===== config.mk =====
export PLATFORM = asap7
export DESIGN_NAME = imem_loader
export DESIGN_NICKNAME = d
export VERILOG_FILES = /design/src/rtl/imem_loader.sv
export SDC_FILE = /design/constraint.sdc
export NUM_CORES = 1
export LEC_CHECK = 0
export BUFFER_PORTS_ARGS = -buffer_cell BUFx3_ASAP7_75t_R
export CORE_MARGIN = 1
export CORE_UTILIZATION = 58
export CORNER = WC
export DETAILED_ROUTE_END_ITERATION = 10
export PLACE_DENSITY_LB_ADDON = 0.12
export REMOVE_ABC_BUFFERS = 1
export SKIP_CTS_REPAIR_TIMING = 1
export SLEW_MARGIN = 20
export SYNTH_ARGS = -nofsm -noshare
export SYNTH_HDL_FRONTEND = slang
export SYNTH_SLANG_ARGS = --single-unit

===== constraint.sdc =====
# times in ps, capacitances in fF
create_clock -name clock -period 800 [get_ports clock]
set_input_delay 40 -clock clock [delete_from_list [all_inputs] [get_ports clock]]
set_output_delay 40 -clock clock [all_outputs]
set_load 5 [all_outputs]

===== src/rtl/imem_loader.sv =====
// imem_loader
//   Writer side of the instruction memory. Takes a program as a byte stream over a
//   valid/ready handshake and packs each byte pair into a 16-bit word, high byte
//   first. Words go to consecutive word addresses starting at 0. The CPU is held
//   until the terminating END_WORD has been written.
//
// Parameters
//   ADDR_WIDTH  word-address width of the instruction memory
//   MAX_WORDS   words accepted before overflow (must be <= 2**ADDR_WIDTH)
//   END_WORD    terminator word; it is written, then loading stops
//
// Ports
//   clock       system clock, all state changes on posedge
//   reset_n     synchronous active-low reset
//   start       begin a load (honoured only when not busy)
//   rx_data     incoming program byte
//   rx_valid    rx_data valid
//   rx_ready    loader accepts a byte this cycle
//   imem_we     instruction-memory write strobe, one cycle per word
//   imem_waddr  word address of the write
//   imem_wdata  word being written
//   word_count  words written in the current/last load
//   busy        load in progress
//   done        END_WORD stored; sticky until next start/reset
//   overflow    MAX_WORDS written without END_WORD; sticky until next start/reset
//   cpu_hold    1 = CPU PC must not advance (low only once loading is done)

module imem_loader #(
    parameter int          ADDR_WIDTH = 10,
    parameter int          MAX_WORDS  = 1024,
    parameter logic [15:0] END_WORD   = 16'hFFFF
) (
    input  logic                  clock,
    input  logic                  reset_n,
    input  logic                  start,
    input  logic [7:0]            rx_data,
    input  logic                  rx_valid,
    output logic                  rx_ready,
    output logic                  imem_we,
    output logic [ADDR_WIDTH-1:0] imem_waddr,
    output logic [15:0]           imem_wdata,
    output logic [ADDR_WIDTH:0]   word_count,
    output logic                  busy,
    output logic                  done,
    output logic                  overflow,
    output logic                  cpu_hold
);

    localparam logic [ADDR_WIDTH:0] MAX_COUNT = (ADDR_WIDTH + 1)'(MAX_WORDS);

    typedef enum logic [2:0] {
        S_IDLE,
        S_HIGH,
        S_LOW,
        S_WRITE,
        S_DONE,
        S_ERROR
    } state_t;

    state_t                  state;
    state_t                  state_next;
    logic [7:0]              hi_byte;
    logic [7:0]              hi_byte_next;
    logic [ADDR_WIDTH:0]     count_next;
    logic [ADDR_WIDTH:0]     count_inc;
    logic [ADDR_WIDTH-1:0]   waddr_next;
    logic [15:0]             wdata_next;
    logic                    rx_ready_next;
    logic                    imem_we_next;
    logic                    busy_next;
    logic                    done_next;
    logic                    overflow_next;
    logic                    cpu_hold_next;
    logic                    transfer;

    // rx_ready is itself a register, so a transfer is decided from current state only.
    assign transfer  = rx_valid & rx_ready;
    assign count_inc = word_count + 1'b1;

    always_comb begin
        state_next   = state;
        hi_byte_next = hi_byte;
        count_next   = word_count;
        waddr_next   = imem_waddr;
        wdata_next   = imem_wdata;

        case (state)
            S_IDLE, S_DONE, S_ERROR: begin
                if (start) begin
                    state_next = S_HIGH;
                    count_next = '0;
                end
            end
            S_HIGH: begin
                if (transfer) begin
                    hi_byte_next = rx_data;
                    state_next   = S_LOW;
                end
            end
            S_LOW: begin
                if (transfer) begin
                    wdata_next = {hi_byte, rx_data};
                    waddr_next = word_count[ADDR_WIDTH-1:0];
                    state_next = S_WRITE;
                end
            end
            S_WRITE: begin
                count_next = count_inc;
                // Terminator wins over overflow, so END_WORD as the last allowed word is a clean finish.
                if (imem_wdata == END_WORD) begin
                    state_next = S_DONE;
                end else if (count_inc == MAX_COUNT) begin
                    state_next = S_ERROR;
                end else begin
                    state_next = S_HIGH;
                end
            end
            default: begin
                state_next = S_IDLE;
            end
        endcase

        // Outputs are a decode of the next state and get registered alongside it,
        // so every output is a flop and lines up with the state it describes.
        rx_ready_next = (state_next == S_HIGH) || (state_next == S_LOW);
        imem_we_next  = (state_next == S_WRITE);
        busy_next     = (state_next == S_HIGH) || (state_next == S_LOW) ||
                        (state_next == S_WRITE);
        done_next     = (state_next == S_DONE);
        overflow_next = (state_next == S_ERROR);
        cpu_hold_next = (state_next != S_DONE);
    end

    always_ff @(posedge clock) begin
        if (!reset_n) begin
            state      <= S_IDLE;
            hi_byte    <= '0;
            rx_ready   <= 1'b0;
            imem_we    <= 1'b0;
            imem_waddr <= '0;
            imem_wdata <= '0;
            word_count <= '0;
            busy       <= 1'b0;
            done       <= 1'b0;
            overflow   <= 1'b0;
            cpu_hold   <= 1'b1;
        end else begin
            state      <= state_next;
            hi_byte    <= hi_byte_next;
            rx_ready   <= rx_ready_next;
            imem_we    <= imem_we_next;
            imem_waddr <= waddr_next;
            imem_wdata <= wdata_next;
            word_count <= count_next;
            busy       <= busy_next;
            done       <= done_next;
            overflow   <= overflow_next;
            cpu_hold   <= cpu_hold_next;
        end
    end

endmodule

---- Word level (Yosys, flattened, before mapping) ----
Index checks and enable logic that the tools add are counted.
storage, ports and cells
  input port bits ......................... 12
  flip-flop bits (word level) ............. 54
  logic and storage cells ................. 43
operators by class
  reductions and logical operators ........ 8
  muxes and demuxes ....................... 8
  equal/unequal tests ..................... 14
  add/sub/neg operators ................... 1
  bitwise logic cells ..................... 1
operators by type and width
  kind                   number
  $pmux 11 s2            1
  $eq 16x16->1 const B   1
  $mux 3                 5
  $eq 3x2->1 const B     4
  $eq 3x3->1 const B     4
  $pmux 3 s4             1
  $add 11x1->11 const B  1
  $eq 11x11->1 const B   1
  $mux 11                1
  $eq 3x1->1 const B     2
  $reduce_and 2->1       3
  $logic_not 3->1        1
  $ne 3x3->1 const B     1
  $reduce_or 3->1        1
  $logic_or 1x1->1       2
  $ne 2x2->1 const B     1
  $reduce_bool 2->1      1
  $and 1x1->1            1

---- Depth between registers and ports, before layout ----
Gate-level depths: netlist (run 1).
  word-level depth ........................ 8
  mapped depth ............................ 8
  gate-level depth less buffers ........... 5

---- Worst setup path before layout (run 1) ----
OpenSTA, ideal clock, no wires.
  path type ............................... register -> register
  from .................................... reg word_count[0]
  to ...................................... reg cpu_hold
  stages on the path, launching flop included .. 7
  path slack .............................. 352.5 ps
  arrival ................................. 437.4 ps
  period minus slack after synthesis ...... 447.5 ps
  library setup time ...................... 10.1 ps
  cell sequence ........................... DFFHQNx1 -> OR4x1 -> OR5x1 -> OR2x2 -> OA211x2 -> BUFx6f -> OR3x1
on the way
  word-level cells in the longest chain between the ends .. 6
ends and longest elaborated chain
  what                      line  text
  start: declaration        42    output logic [ADDR_WIDTH:0] word_count,
  start signal: assignment  154   word_count <= count_next;
  $add 11x1->11             78    assign count_inc = word_count + 1'b1;
  $eq 11x11->1              112   end else if (count_inc == MAX_COUNT) begin
  $mux 3                    112
  $mux 3                    110   if (imem_wdata == END_WORD) begin
  $pmux 3 s4                87    case (state)
  $ne 3x3->1                131   cpu_hold_next = (state_next != S_DONE);
  end signal: assignment    158   cpu_hold <= cpu_hold_next;
  end: declaration          46    output logic cpu_hold
No other way between the ends.
A chain may end at the register's enable or synchronous reset.

---- Worst setup path after layout (run 1) ----
  from .................................... reg state[1]
  to ...................................... reg rx_ready
on the way
  word-level cells in the longest chain between the ends .. 5
ends and longest elaborated chain
  what                                           line  text
  start: declaration                             60    state_t state;
  start signal: assignment                       148   state <= state_next;
  $eq 3x3->1 or $logic_not 3->1 (tied branches)  87
  $reduce_or 3->1                                87
  $pmux 3 s4 *                                   87
  $eq 3x1->1 or $eq 3x2->1 (tied branches)       125   rx_ready_next = (state_next == S_HIGH) || (state_next == S_LOW);
  $logic_or 1x1->1 *                             125
  end signal: assignment                         150   rx_ready <= rx_ready_next;
  end: declaration                               38    output logic rx_ready,
Mark *: on every way between the ends. The rest lies on a longest branch, timed or not.

==> results.py, run 1 <==
metrics = {
    "outcome": {
        "status": "completed",
    },
    "routing": {
        "drt-initial-drc-count": 40,
        "dr.pass1.iters": 4,
        "via_per_inst": 6.31,
        "drc_errors": 0,
        "wl_m3_um": 288,
        "wl_m4_um": 51,
        "routed_wl_um": 599,
        "vias": 2390,
        "wl_m2_um": 234,
        "drtAntennaViolNets": 0,
        "wl_per_cell_um": 1.58,
    },
    "hold_path": {
        "hold_depth": 3,
        "hp-class": "in2reg",
        "whs_endpoint": "hi_byte[4]",
        "hp-start": "rx_data[4]",
    },
    "timing": {
        "fin_crit_sh_pct": 61.0,
        "rsz0062_at_grt": "false",
        "slew_headroom_pct": 30.1,
        "maxSlewViolCount": 0,
        "fmax_ghz": 2.05,
        "finalClockSkew_ps": 10.0,
        "tightest_slew_ps": 224,
        "hold_viol_final": 0,
        "fin_tns_setup_ps": 0,
        "setup_viol": 0,
        "period_minus_slack_ps": 488,
        "setup_slack_ps": 312,
    },
    "die": {
        "start_util_pct": 59.0,
        "die_w_um": 9.92,
        "io_pins": 55,
        "die_y_um": 9.92,
        "rows": 29,
        "die_area_um2": 98.5,
        "coreArea_um2": 61.7,
    },
    "global_routing": {
        "overflow": 0,
        "grt_pass1_vias": 2296,
        "grt.total_usage_pct": 7.59,
        "grt_pass1_wl_um": 981,
        "grt_max_degree": 45,
    },
    "synth": {
        "synth_compound_area_share_pct": 18.5,
        "synth-seq-cells": 54,
        "ys_types": 21,
        "synth-xor-area-share_pct": 0,
        "syn_inst": 301,
        "synthSimpleGateAreaFrac_pct": 22.0,
        "synth_comb_area_leader": "simple AND/OR/NAND/NOR gates",
        "netlist_area_um2": 36.4,
        "yosys.area_share.adder_pct": 0,
        "syn_avg_cell_area_um2": 0.121,
        "yosysSeqAreaShare_pct": 43.2,
        "yosys_warnings": 1,
    },
    "layout": {
        "multi_input_area_um2": 14.7,
        "nets": 333,
        "layout-drive-gt1-share_pct": 40.2,
        "area_growth_pct": 10.6,
        "design_area_um2": 40.3,
        "regArea_um2": 15.7,
        "final_cell_mix": "54 x DFFHQNx1, 54 x BUFx3, 49 x INVx1, 39 x OA211x2, 32 x NAND2x1",
        "num_antenna_cells": 0,
        "nFillCells": 370,
    },
    "critical_path": {
        "r2r_slack_ps": 312,
        "start_kind": "register",
        "path_max_fanout": 17,
        "cp.required_ps": 861,
        "rr_startpoint": "state[1]",
        "crit_path_end_kind": "register",
        "crit_arrival_ps": 549,
        "r2r-end": "rx_ready",
        "worstSetupPathType": "reg2reg",
        "r2r_cells": 5,
    },
    "cts": {
        "clkTransAtPathRegs_ps": 68,
        "numClockSinks": 54,
        "cts_buffers": 5,
        "cts_root_buffer": "BUFx2",
        "h-tree-depth": 2,
        "insertion_delay_ps": 85,
        "cts_tree": "done",
        "clockBufferDepth": 2,
    },
    "flow_run": {
        "maxCapViolCount": 0,
    },
    "placement": {
        "place_congestion": 0.544,
        "io_buffer_count": 54,
        "placed_area_um2": 39.2,
        "place_ws_ps": 329,
        "dp_hpwl_um": 431,
    },
    "pwr": {
        "power.leakage_nw": 584,
        "power.density_nw_per_um2": 2470,
        "vdd_ir_drop_max_uv": 874,
        "power_w": 0.0000995,
    },
}
[report_power, final]
part	internal (W)	switching, W	leakage (nW)
Clock	0.00000693	0.0000174	6.60
Sequential	0.0000641	0.000000935	138
Combinational	0.00000443	0.00000504	440
Total	0.0000755	0.0000234	584
[cells by family (layout without fill, tap and decap cells)]
family,count (synthesis),after routing
AO/OA/AOI/OAI,60,60
flip-flops,54,54
AND/OR/NAND/NOR,87,87
buffers and inverters,100,120
[per-stage QoR]
step,utilization [%],hold slack (ps),cells
after floorplan,-,42.9,250
after global placement,63.5,95.5,364
after detailed placement,63.5,95.2,364
after CTS,64.3,-11.0,371
after global routing,65.3,10.9,379
final,65.3,18.2,379
[Yosys cell counts]
library cell,instances,area [um2]
AND2x2,3,0.262
OA211x2,39,4.55
AND3x1,6,0.525
NOR3x1,2,0.321
OR4x1,5,0.510
NAND2x1,32,2.80
NOR2x1,5,0.437
OR5x1,5,0.583
OA21x2,4,0.408
BUFx2,50,3.65
OR2x2,12,1.05
AOI21x1,5,0.583
OR3x1,15,1.31
DFFHQNx1,54,15.7
INVx1,49,2.14
AO32x1,1,0.117
AND4x1,2,0.204
BUFx6f,1,0.146
AO21x1,9,0.787
OAI21x1,1,0.117
AOI211x1,1,0.175
[how the worst max path moves through the flow]
| stage | startpoint | to | slack [ps] | depth (start not counted) |
|---|---|---|---|---|
| 2_1_floorplan | state[1] | rx_ready | 363 | 5 |
| 3_3_place_gp | state[1] | rx_ready | 338 | 5 |
| 3_5_place_dp | state[1] | rx_ready | 329 | 5 |
| 4_1_cts | state[1] | rx_ready | 313 | 5 |
| 5_1_grt | state[1] | rx_ready | 294 | 5 |
| 6_report | state[1] | rx_ready | 312 | 5 |
[state kept, by name (all words and copies together) (netlist names)]
name,flops
rx_ready,1
busy,1
overflow,1
hi_byte,8
state,3
word_count,11
imem_we,1
imem_waddr,10
cpu_hold,1
done,1
imem_wdata,16
[cell type report]
cell class	count	area share (%)
clock buffers	7	1.27
inverters	49	5.32
multi-input cells	147	36.6
flip-flops and latches	54	39.1
well taps	58	4.20
repair buffers	64	13.5
[critical path, stage by stage (launching register included)]
cell	delay [ps]
DFFHQNx1	113
INVx1	41
OR5x1	152
NAND2x1	56
OR3x1	51
AND4x1	50
[metal layers]
metal,vias up,share of wire (%),global-route usage (%)
M3,107,48,15.5
M5,0,3.8,2.63
M6,0,0,0
M4,30,8.5,3.56
M7,-,0,0
M1,995,-,-
M2,1258,39,15.3
Power figures use the tool's default switching activity.
==> run 2: changes to the inputs <==
Settings changed: CORE_UTILIZATION 58 to 56.
Clock period 800 ps to 460 ps, I/O delays scaled along.
==> run 2 against run 1 <==
- final area rose by 2.5%
- combinational power rose by 82%
- clock skew fell by 0.75 ps
- routed wire length rose by 1.3%
- count of clock-buffer cells in the layout did not move
- critical path depth did not move
- core utilization rose by 0.73 points
- sequential share of layout area fell by 0.95 points
- critical path type unchanged
==> results.py, run 2 (synthesis results as in run 1) <==
metrics = {
    "timing": {
        "fmax_ghz": 2.25,
        "maxSlewViolCount": 0,
        "hold_viol_final": 0,
        "hold_slack_ps": 15.4,
        "tightest_slew_ps": 207,
        "setup_viol": 0,
        "fin_tns_setup_ps": 0,
        "rsz0062_at_grt": "false",
        "slew_headroom_pct": 35.2,
        "fin_crit_sh_pct": 96.8,
        "period_minus_slack_ps": 445,
        "finalClockSkew_ps": 9.25,
    },
    "layout": {
        "area_growth_pct": 13.4,
        "num_antenna_cells": 0,
        "layout_commonest_cell": "BUFx3",
        "nets": 346,
        "nFillCells": 356,
        "layout-drive-gt1-share_pct": 42.5,
        "largest_register": "imem_wdata",
        "largest_reg_flops": 16,
        "finalNonFillerCells": 392,
        "final_cell_mix": "55 x BUFx3, 54 x DFFHQNx1, 49 x INVx1, 39 x OA211x2, 32 x NAND2x1",
        "reg_top3": "imem_wdata: 16 flops, word_count: 11 flops, imem_waddr: 10 flops",
    },
    "routing": {
        "routed_wl_um": 607,
        "dr.pass1.iters": 4,
        "wl_m2_um": 230,
        "drc_errors": 0,
        "drt-initial-drc-count": 33,
        "via_per_inst": 6.25,
        "wl_m4_um": 58,
        "wl_per_cell_um": 1.55,
        "wl_m3_um": 290,
        "vias": 2449,
        "top_layer": "M5",
        "drtAntennaViolNets": 0,
    },
    "global_routing": {
        "grt_max_degree": 45,
        "grt_pass1_vias": 2276,
        "overflow": 0,
        "grt_pass1_wl_um": 946,
        "grt.total_usage_pct": 7.17,
    },
    "cts": {
        "clockBufferDepth": 2,
        "cts_tree": "done",
        "cts_root_buffer": "BUFx2",
        "cts_buffers": 5,
        "numClockSinks": 54,
        "clkTransAtPathRegs_ps": 66,
        "h-tree-depth": 2,
        "insertion_delay_ps": 86,
    },
    "pwr": {
        "power.density_nw_per_um2": 4210,
        "seq_power_share_pct": 65.1,
        "power.share.combinational_pct": 10.4,
        "intPower_w": 0.000132,
        "vdd_ir_drop_max_uv": 1250,
        "p_switching_w": 0.0000413,
        "switching_share_pct": 23.8,
        "p_clk_share_pct": 24.5,
        "power_w": 0.000174,
        "power.leakage_nw": 602,
    },
    "placement": {
        "dp_hpwl_um": 419,
        "io_buffer_count": 54,
        "dp.cells": 368,
        "place_congestion": 0.532,
    },
    "hold_path": {
        "hp-class": "in2reg",
        "hold_depth": 4,
    },
    "die": {
        "coreArea_um2": 62.6,
        "rows": 29,
        "die_y_um": 10.1,
        "io_pins": 55,
        "die_area_um2": 101,
        "die_w_um": 10.1,
        "start_util_pct": 58.2,
    },
    "critical_path": {
        "path_max_fanout": 6,
        "crit_path_end_kind": "register",
        "r2r_cells": 5,
        "worstSetupPathType": "reg2reg",
        "start_kind": "register",
        "crit_arrival_ps": 506,
        "cp.required_ps": 521,
    },
    "flow_run": {
        "maxCapViolCount": 0,
    },
    "outcome": {
        "status": "completed",
    },
}
run 2: changes by cell type in the layout (fill, tap and decap cells not counted), sizes merged:
cell  before  now
BUF       71   84
run 2: worst paths after layout:
| path | startpoint | end | slack [ps] |
|---|---|---|---|
| max | word_count[2] | done | 15 |
| min | start | word_count[6] | 15 |
| max reg2reg | word_count[2] | done | 15 |
| min reg2reg | word_count[10] | word_count[10] | 98 |
run 2: cell type report:
type                    count  area, um2  share of cell area, %
inverters                  49       2.14                   5.19
multi-input cells         147       14.7                   35.7
repair buffers             77       6.46                   15.6
flip-flops and latches     54       15.7                   38.1
clock buffers               7      0.510                   1.24
well taps                  58       1.69                   4.10
run 2: per-stage QoR:
step | instance area (um2) | util [%] | setup WS (ps)
after floorplan | 32.6 | - | 22.6
after detailed placement | 39.5 | 63.2 | 25.6
after global routing | 41.3 | 66.0 | 2.53
final | 41.3 | 66.0 | 14.6
after CTS | 40.1 | 64.0 | 15.2
after global placement | 39.5 | 63.2 | 28.9
run 2: metal layers:
layer | up-vias | GRT usage (%)
M5 | 0 | 2.79
M7 | - | 0
M6 | 0 | 0
M2 | 1278 | 14.7
M1 | 1021 | -
M3 | 118 | 14.1
M4 | 32 | 3.49
run 2: worst max-delay path, stage by stage (launching register included):
cell	delay, ps
DFFHQNx1	101
OR4x1	78
OR5x1	100
OR2x2	50
OA211x2	67
NOR3x1	25
run 2: power by group through the flow:
stage	registers, W	logic, W	clock network [W]
4_1_cts	0.000113	0.0000162	0.0000431
3_5_place_dp	0.000118	0.0000161	0
5_1_grt	0.000113	0.0000189	0.0000460
3_3_place_gp	0.000118	0.0000161	0
6_report	0.000113	0.0000181	0.0000427
2_1_floorplan	0.000118	0.0000106	0
==> run 3: changes to the inputs <==
Settings changed: CELL_PAD_IN_SITES_DETAIL_PLACEMENT set to 0, CELL_PAD_IN_SITES_GLOBAL_PLACEMENT set to 2, CORE_UTILIZATION 56 to 35, SKIP_CTS_REPAIR_TIMING 1 to unset.
==> run 3 against run 2 <==
- clock skew decreased by 0.37 ps
- critical path depth unchanged
- via count increased by 1.6%
- die area increased by 47%
- clock power increased by 3%
- routed wire length increased by 10%
==> results.py, run 3 (synthesis results as in run 1) <==
metrics = {
    "global_routing": {
        "grt_pass1_wl_um": 1090,
        "overflow": 0,
        "grt.total_usage_pct": 5.55,
        "grt_max_degree": 31,
        "grt_pass1_vias": 2400,
    },
    "critical_path": {
        "path_depth": 5,
        "crit_path_end_kind": "register",
        "path_max_fanout": 6,
        "rr_startpoint": "word_count[1]",
        "r2r_cells": 5,
        "r2r-end": "done",
        "crit_arrival_ps": 499,
        "path_delay_family": "simple AND/OR/NAND/NOR gates",
        "worstSetupPathType": "reg2reg",
        "start_kind": "register",
        "crit_path_max_incr_delay_ps": 105,
        "crit_path_cell_trace": "OR4x1 > OR5x1 > OR2x2 > OA211x2 > NOR3x1",
        "cp.required_ps": 523,
        "slowest_stage": "DFFHQNx1",
        "critPathLaunch": "word_count[1]",
        "r2r_slack_ps": 24,
        "worstPathBufferInverterCount": 0,
        "worstSetupEndpoint": "done",
    },
    "cts": {
        "clockBufferDepth": 2,
        "clkTransAtPathRegs_ps": 69,
        "cts_buffers": 5,
        "cts_root_buffer": "BUFx2",
        "h-tree-depth": 2,
        "cts_setup_buffers": 0,
        "cts_resized": 0,
        "numClockSinks": 54,
        "cts_tree": "done",
        "cts_hold_buffers": 17,
        "insertion_delay_ps": 86,
    },
    "routing": {
        "via_per_inst": 6.07,
        "wl_m4_um": 50,
        "vias": 2487,
        "routed_wl_um": 669,
        "wl_per_cell_um": 1.63,
        "drtAntennaViolNets": 0,
        "dr.pass1.iters": 2,
        "wl_m3_um": 302,
        "drt-initial-drc-count": 56,
        "drc_errors": 0,
        "wl_m2_um": 293,
    },
    "layout": {
        "largest_reg_flops": 16,
        "nFillCells": 551,
        "largest_register": "imem_wdata",
        "final_core_util_pct": 41.3,
        "num_antenna_cells": 0,
        "final_cell_mix": "55 x BUFx3, 54 x DFFHQNx1, 49 x INVx1, 39 x OA211x2, 32 x NAND2x1",
        "layout_commonest_cell": "BUFx3",
        "area_growth_pct": 15.1,
        "reg_top3": "imem_wdata: 16 flops, word_count: 11 flops, imem_waddr: 10 flops",
        "layout-drive-gt1-share_pct": 42.9,
        "nets": 348,
    },
    "timing": {
        "rsz0062_at_grt": "false",
        "fin_tns_setup_ps": 0,
        "hold_viol_final": 0,
        "setup_viol": 0,
        "setup_slack_ps": 23.6,
        "period_minus_slack_ps": 436,
        "finalClockSkew_ps": 8.88,
        "fin_crit_sh_pct": 94.9,
        "maxSlewViolCount": 0,
        "fmax_ghz": 2.29,
        "slew_headroom_pct": 37.6,
        "tightest_slew_ps": 200,
    },
    "pwr": {
        "power.density_nw_per_um2": 4190,
        "vdd_ir_drop_max_uv": 1230,
        "p_clk_share_pct": 25.1,
        "intPower_w": 0.000132,
        "seq_power_share_pct": 64.3,
        "switching_share_pct": 24.3,
        "power.leakage_nw": 604,
        "power.share.combinational_pct": 10.6,
        "p_switching_w": 0.0000428,
    },
    "die": {
        "die_w_um": 12.2,
        "rows": 37,
        "die_area_um2": 149,
        "start_util_pct": 35.9,
        "coreArea_um2": 101,
        "die_y_um": 12.2,
        "io_pins": 55,
    },
    "flow_run": {
        "maxCapViolCount": 0,
    },
    "placement": {
        "place_ws_ps": 33.1,
        "place_congestion": 0.517,
        "io_buffer_count": 54,
        "dp_hpwl_um": 479,
    },
    "hold_path": {
        "hp-class": "in2reg",
    },
    "outcome": {
        "status": "completed",
    },
}
## run 3: worst min path at each step
stage                           from    endpoint  slack [ps]  cells past startpoint
after floorplan              reset_n        busy          26                      1
after global placement    rx_data[4]  hi_byte[4]          79                      2
after detailed placement  rx_data[6]  hi_byte[6]          79                      2
after CTS                    reset_n        busy           2                      3
after global routing         reset_n    rx_ready           1                      3
final                        reset_n        busy           2                      3
## run 3: tightest hold or removal path, delay by kind of cell
family	cells	cell delay, ps
simple gates	1	31
buf+inv	2	64
## run 3: per-layer routing
metal | vias up | global-route usage (%) | share of wire [%]
M3 | 99 | 10.6 | 45
M2 | 1335 | 12.5 | 44
M5 | 0 | 1.80 | 3.3
M1 | 1025 | - | -
M6 | 0 | 0 | 0
M4 | 28 | 2.43 | 7.5
M7 | - | 0 | 0
## run 3: power by group through the flow
stage          combinational [W]   clock, W  sequential (W)
6_report               0.0000186  0.0000441        0.000113
5_1_grt                0.0000198  0.0000479        0.000113
4_1_cts                0.0000188  0.0000451        0.000113
3_5_place_dp           0.0000169          0        0.000118
3_3_place_gp           0.0000170          0        0.000118
2_1_floorplan          0.0000106          0        0.000118
## run 3: area by class of cell
type | instances | area [um2] | area share, %
Multi-Input combinational cell | 147 | 14.7 | 35.2
Timing Repair Buffer | 79 | 6.60 | 15.8
Tap cell | 74 | 2.16 | 5.15
Sequential cell | 54 | 15.7 | 37.6
Clock buffer | 7 | 0.510 | 1.22
Inverter | 49 | 2.14 | 5.11
## run 3: per-stage QoR
stage	hold slack (ps)	total power, W	cell area (um2)	cells
detailed placement	78.6	0.000135	40.2	386
global placement	78.5	0.000135	40.2	386
CTS	2.39	0.000177	41.9	410
finish	1.98	0.000176	41.9	410
floorplan	25.9	0.000128	32.6	250
global route	1.22	0.000181	41.9	410
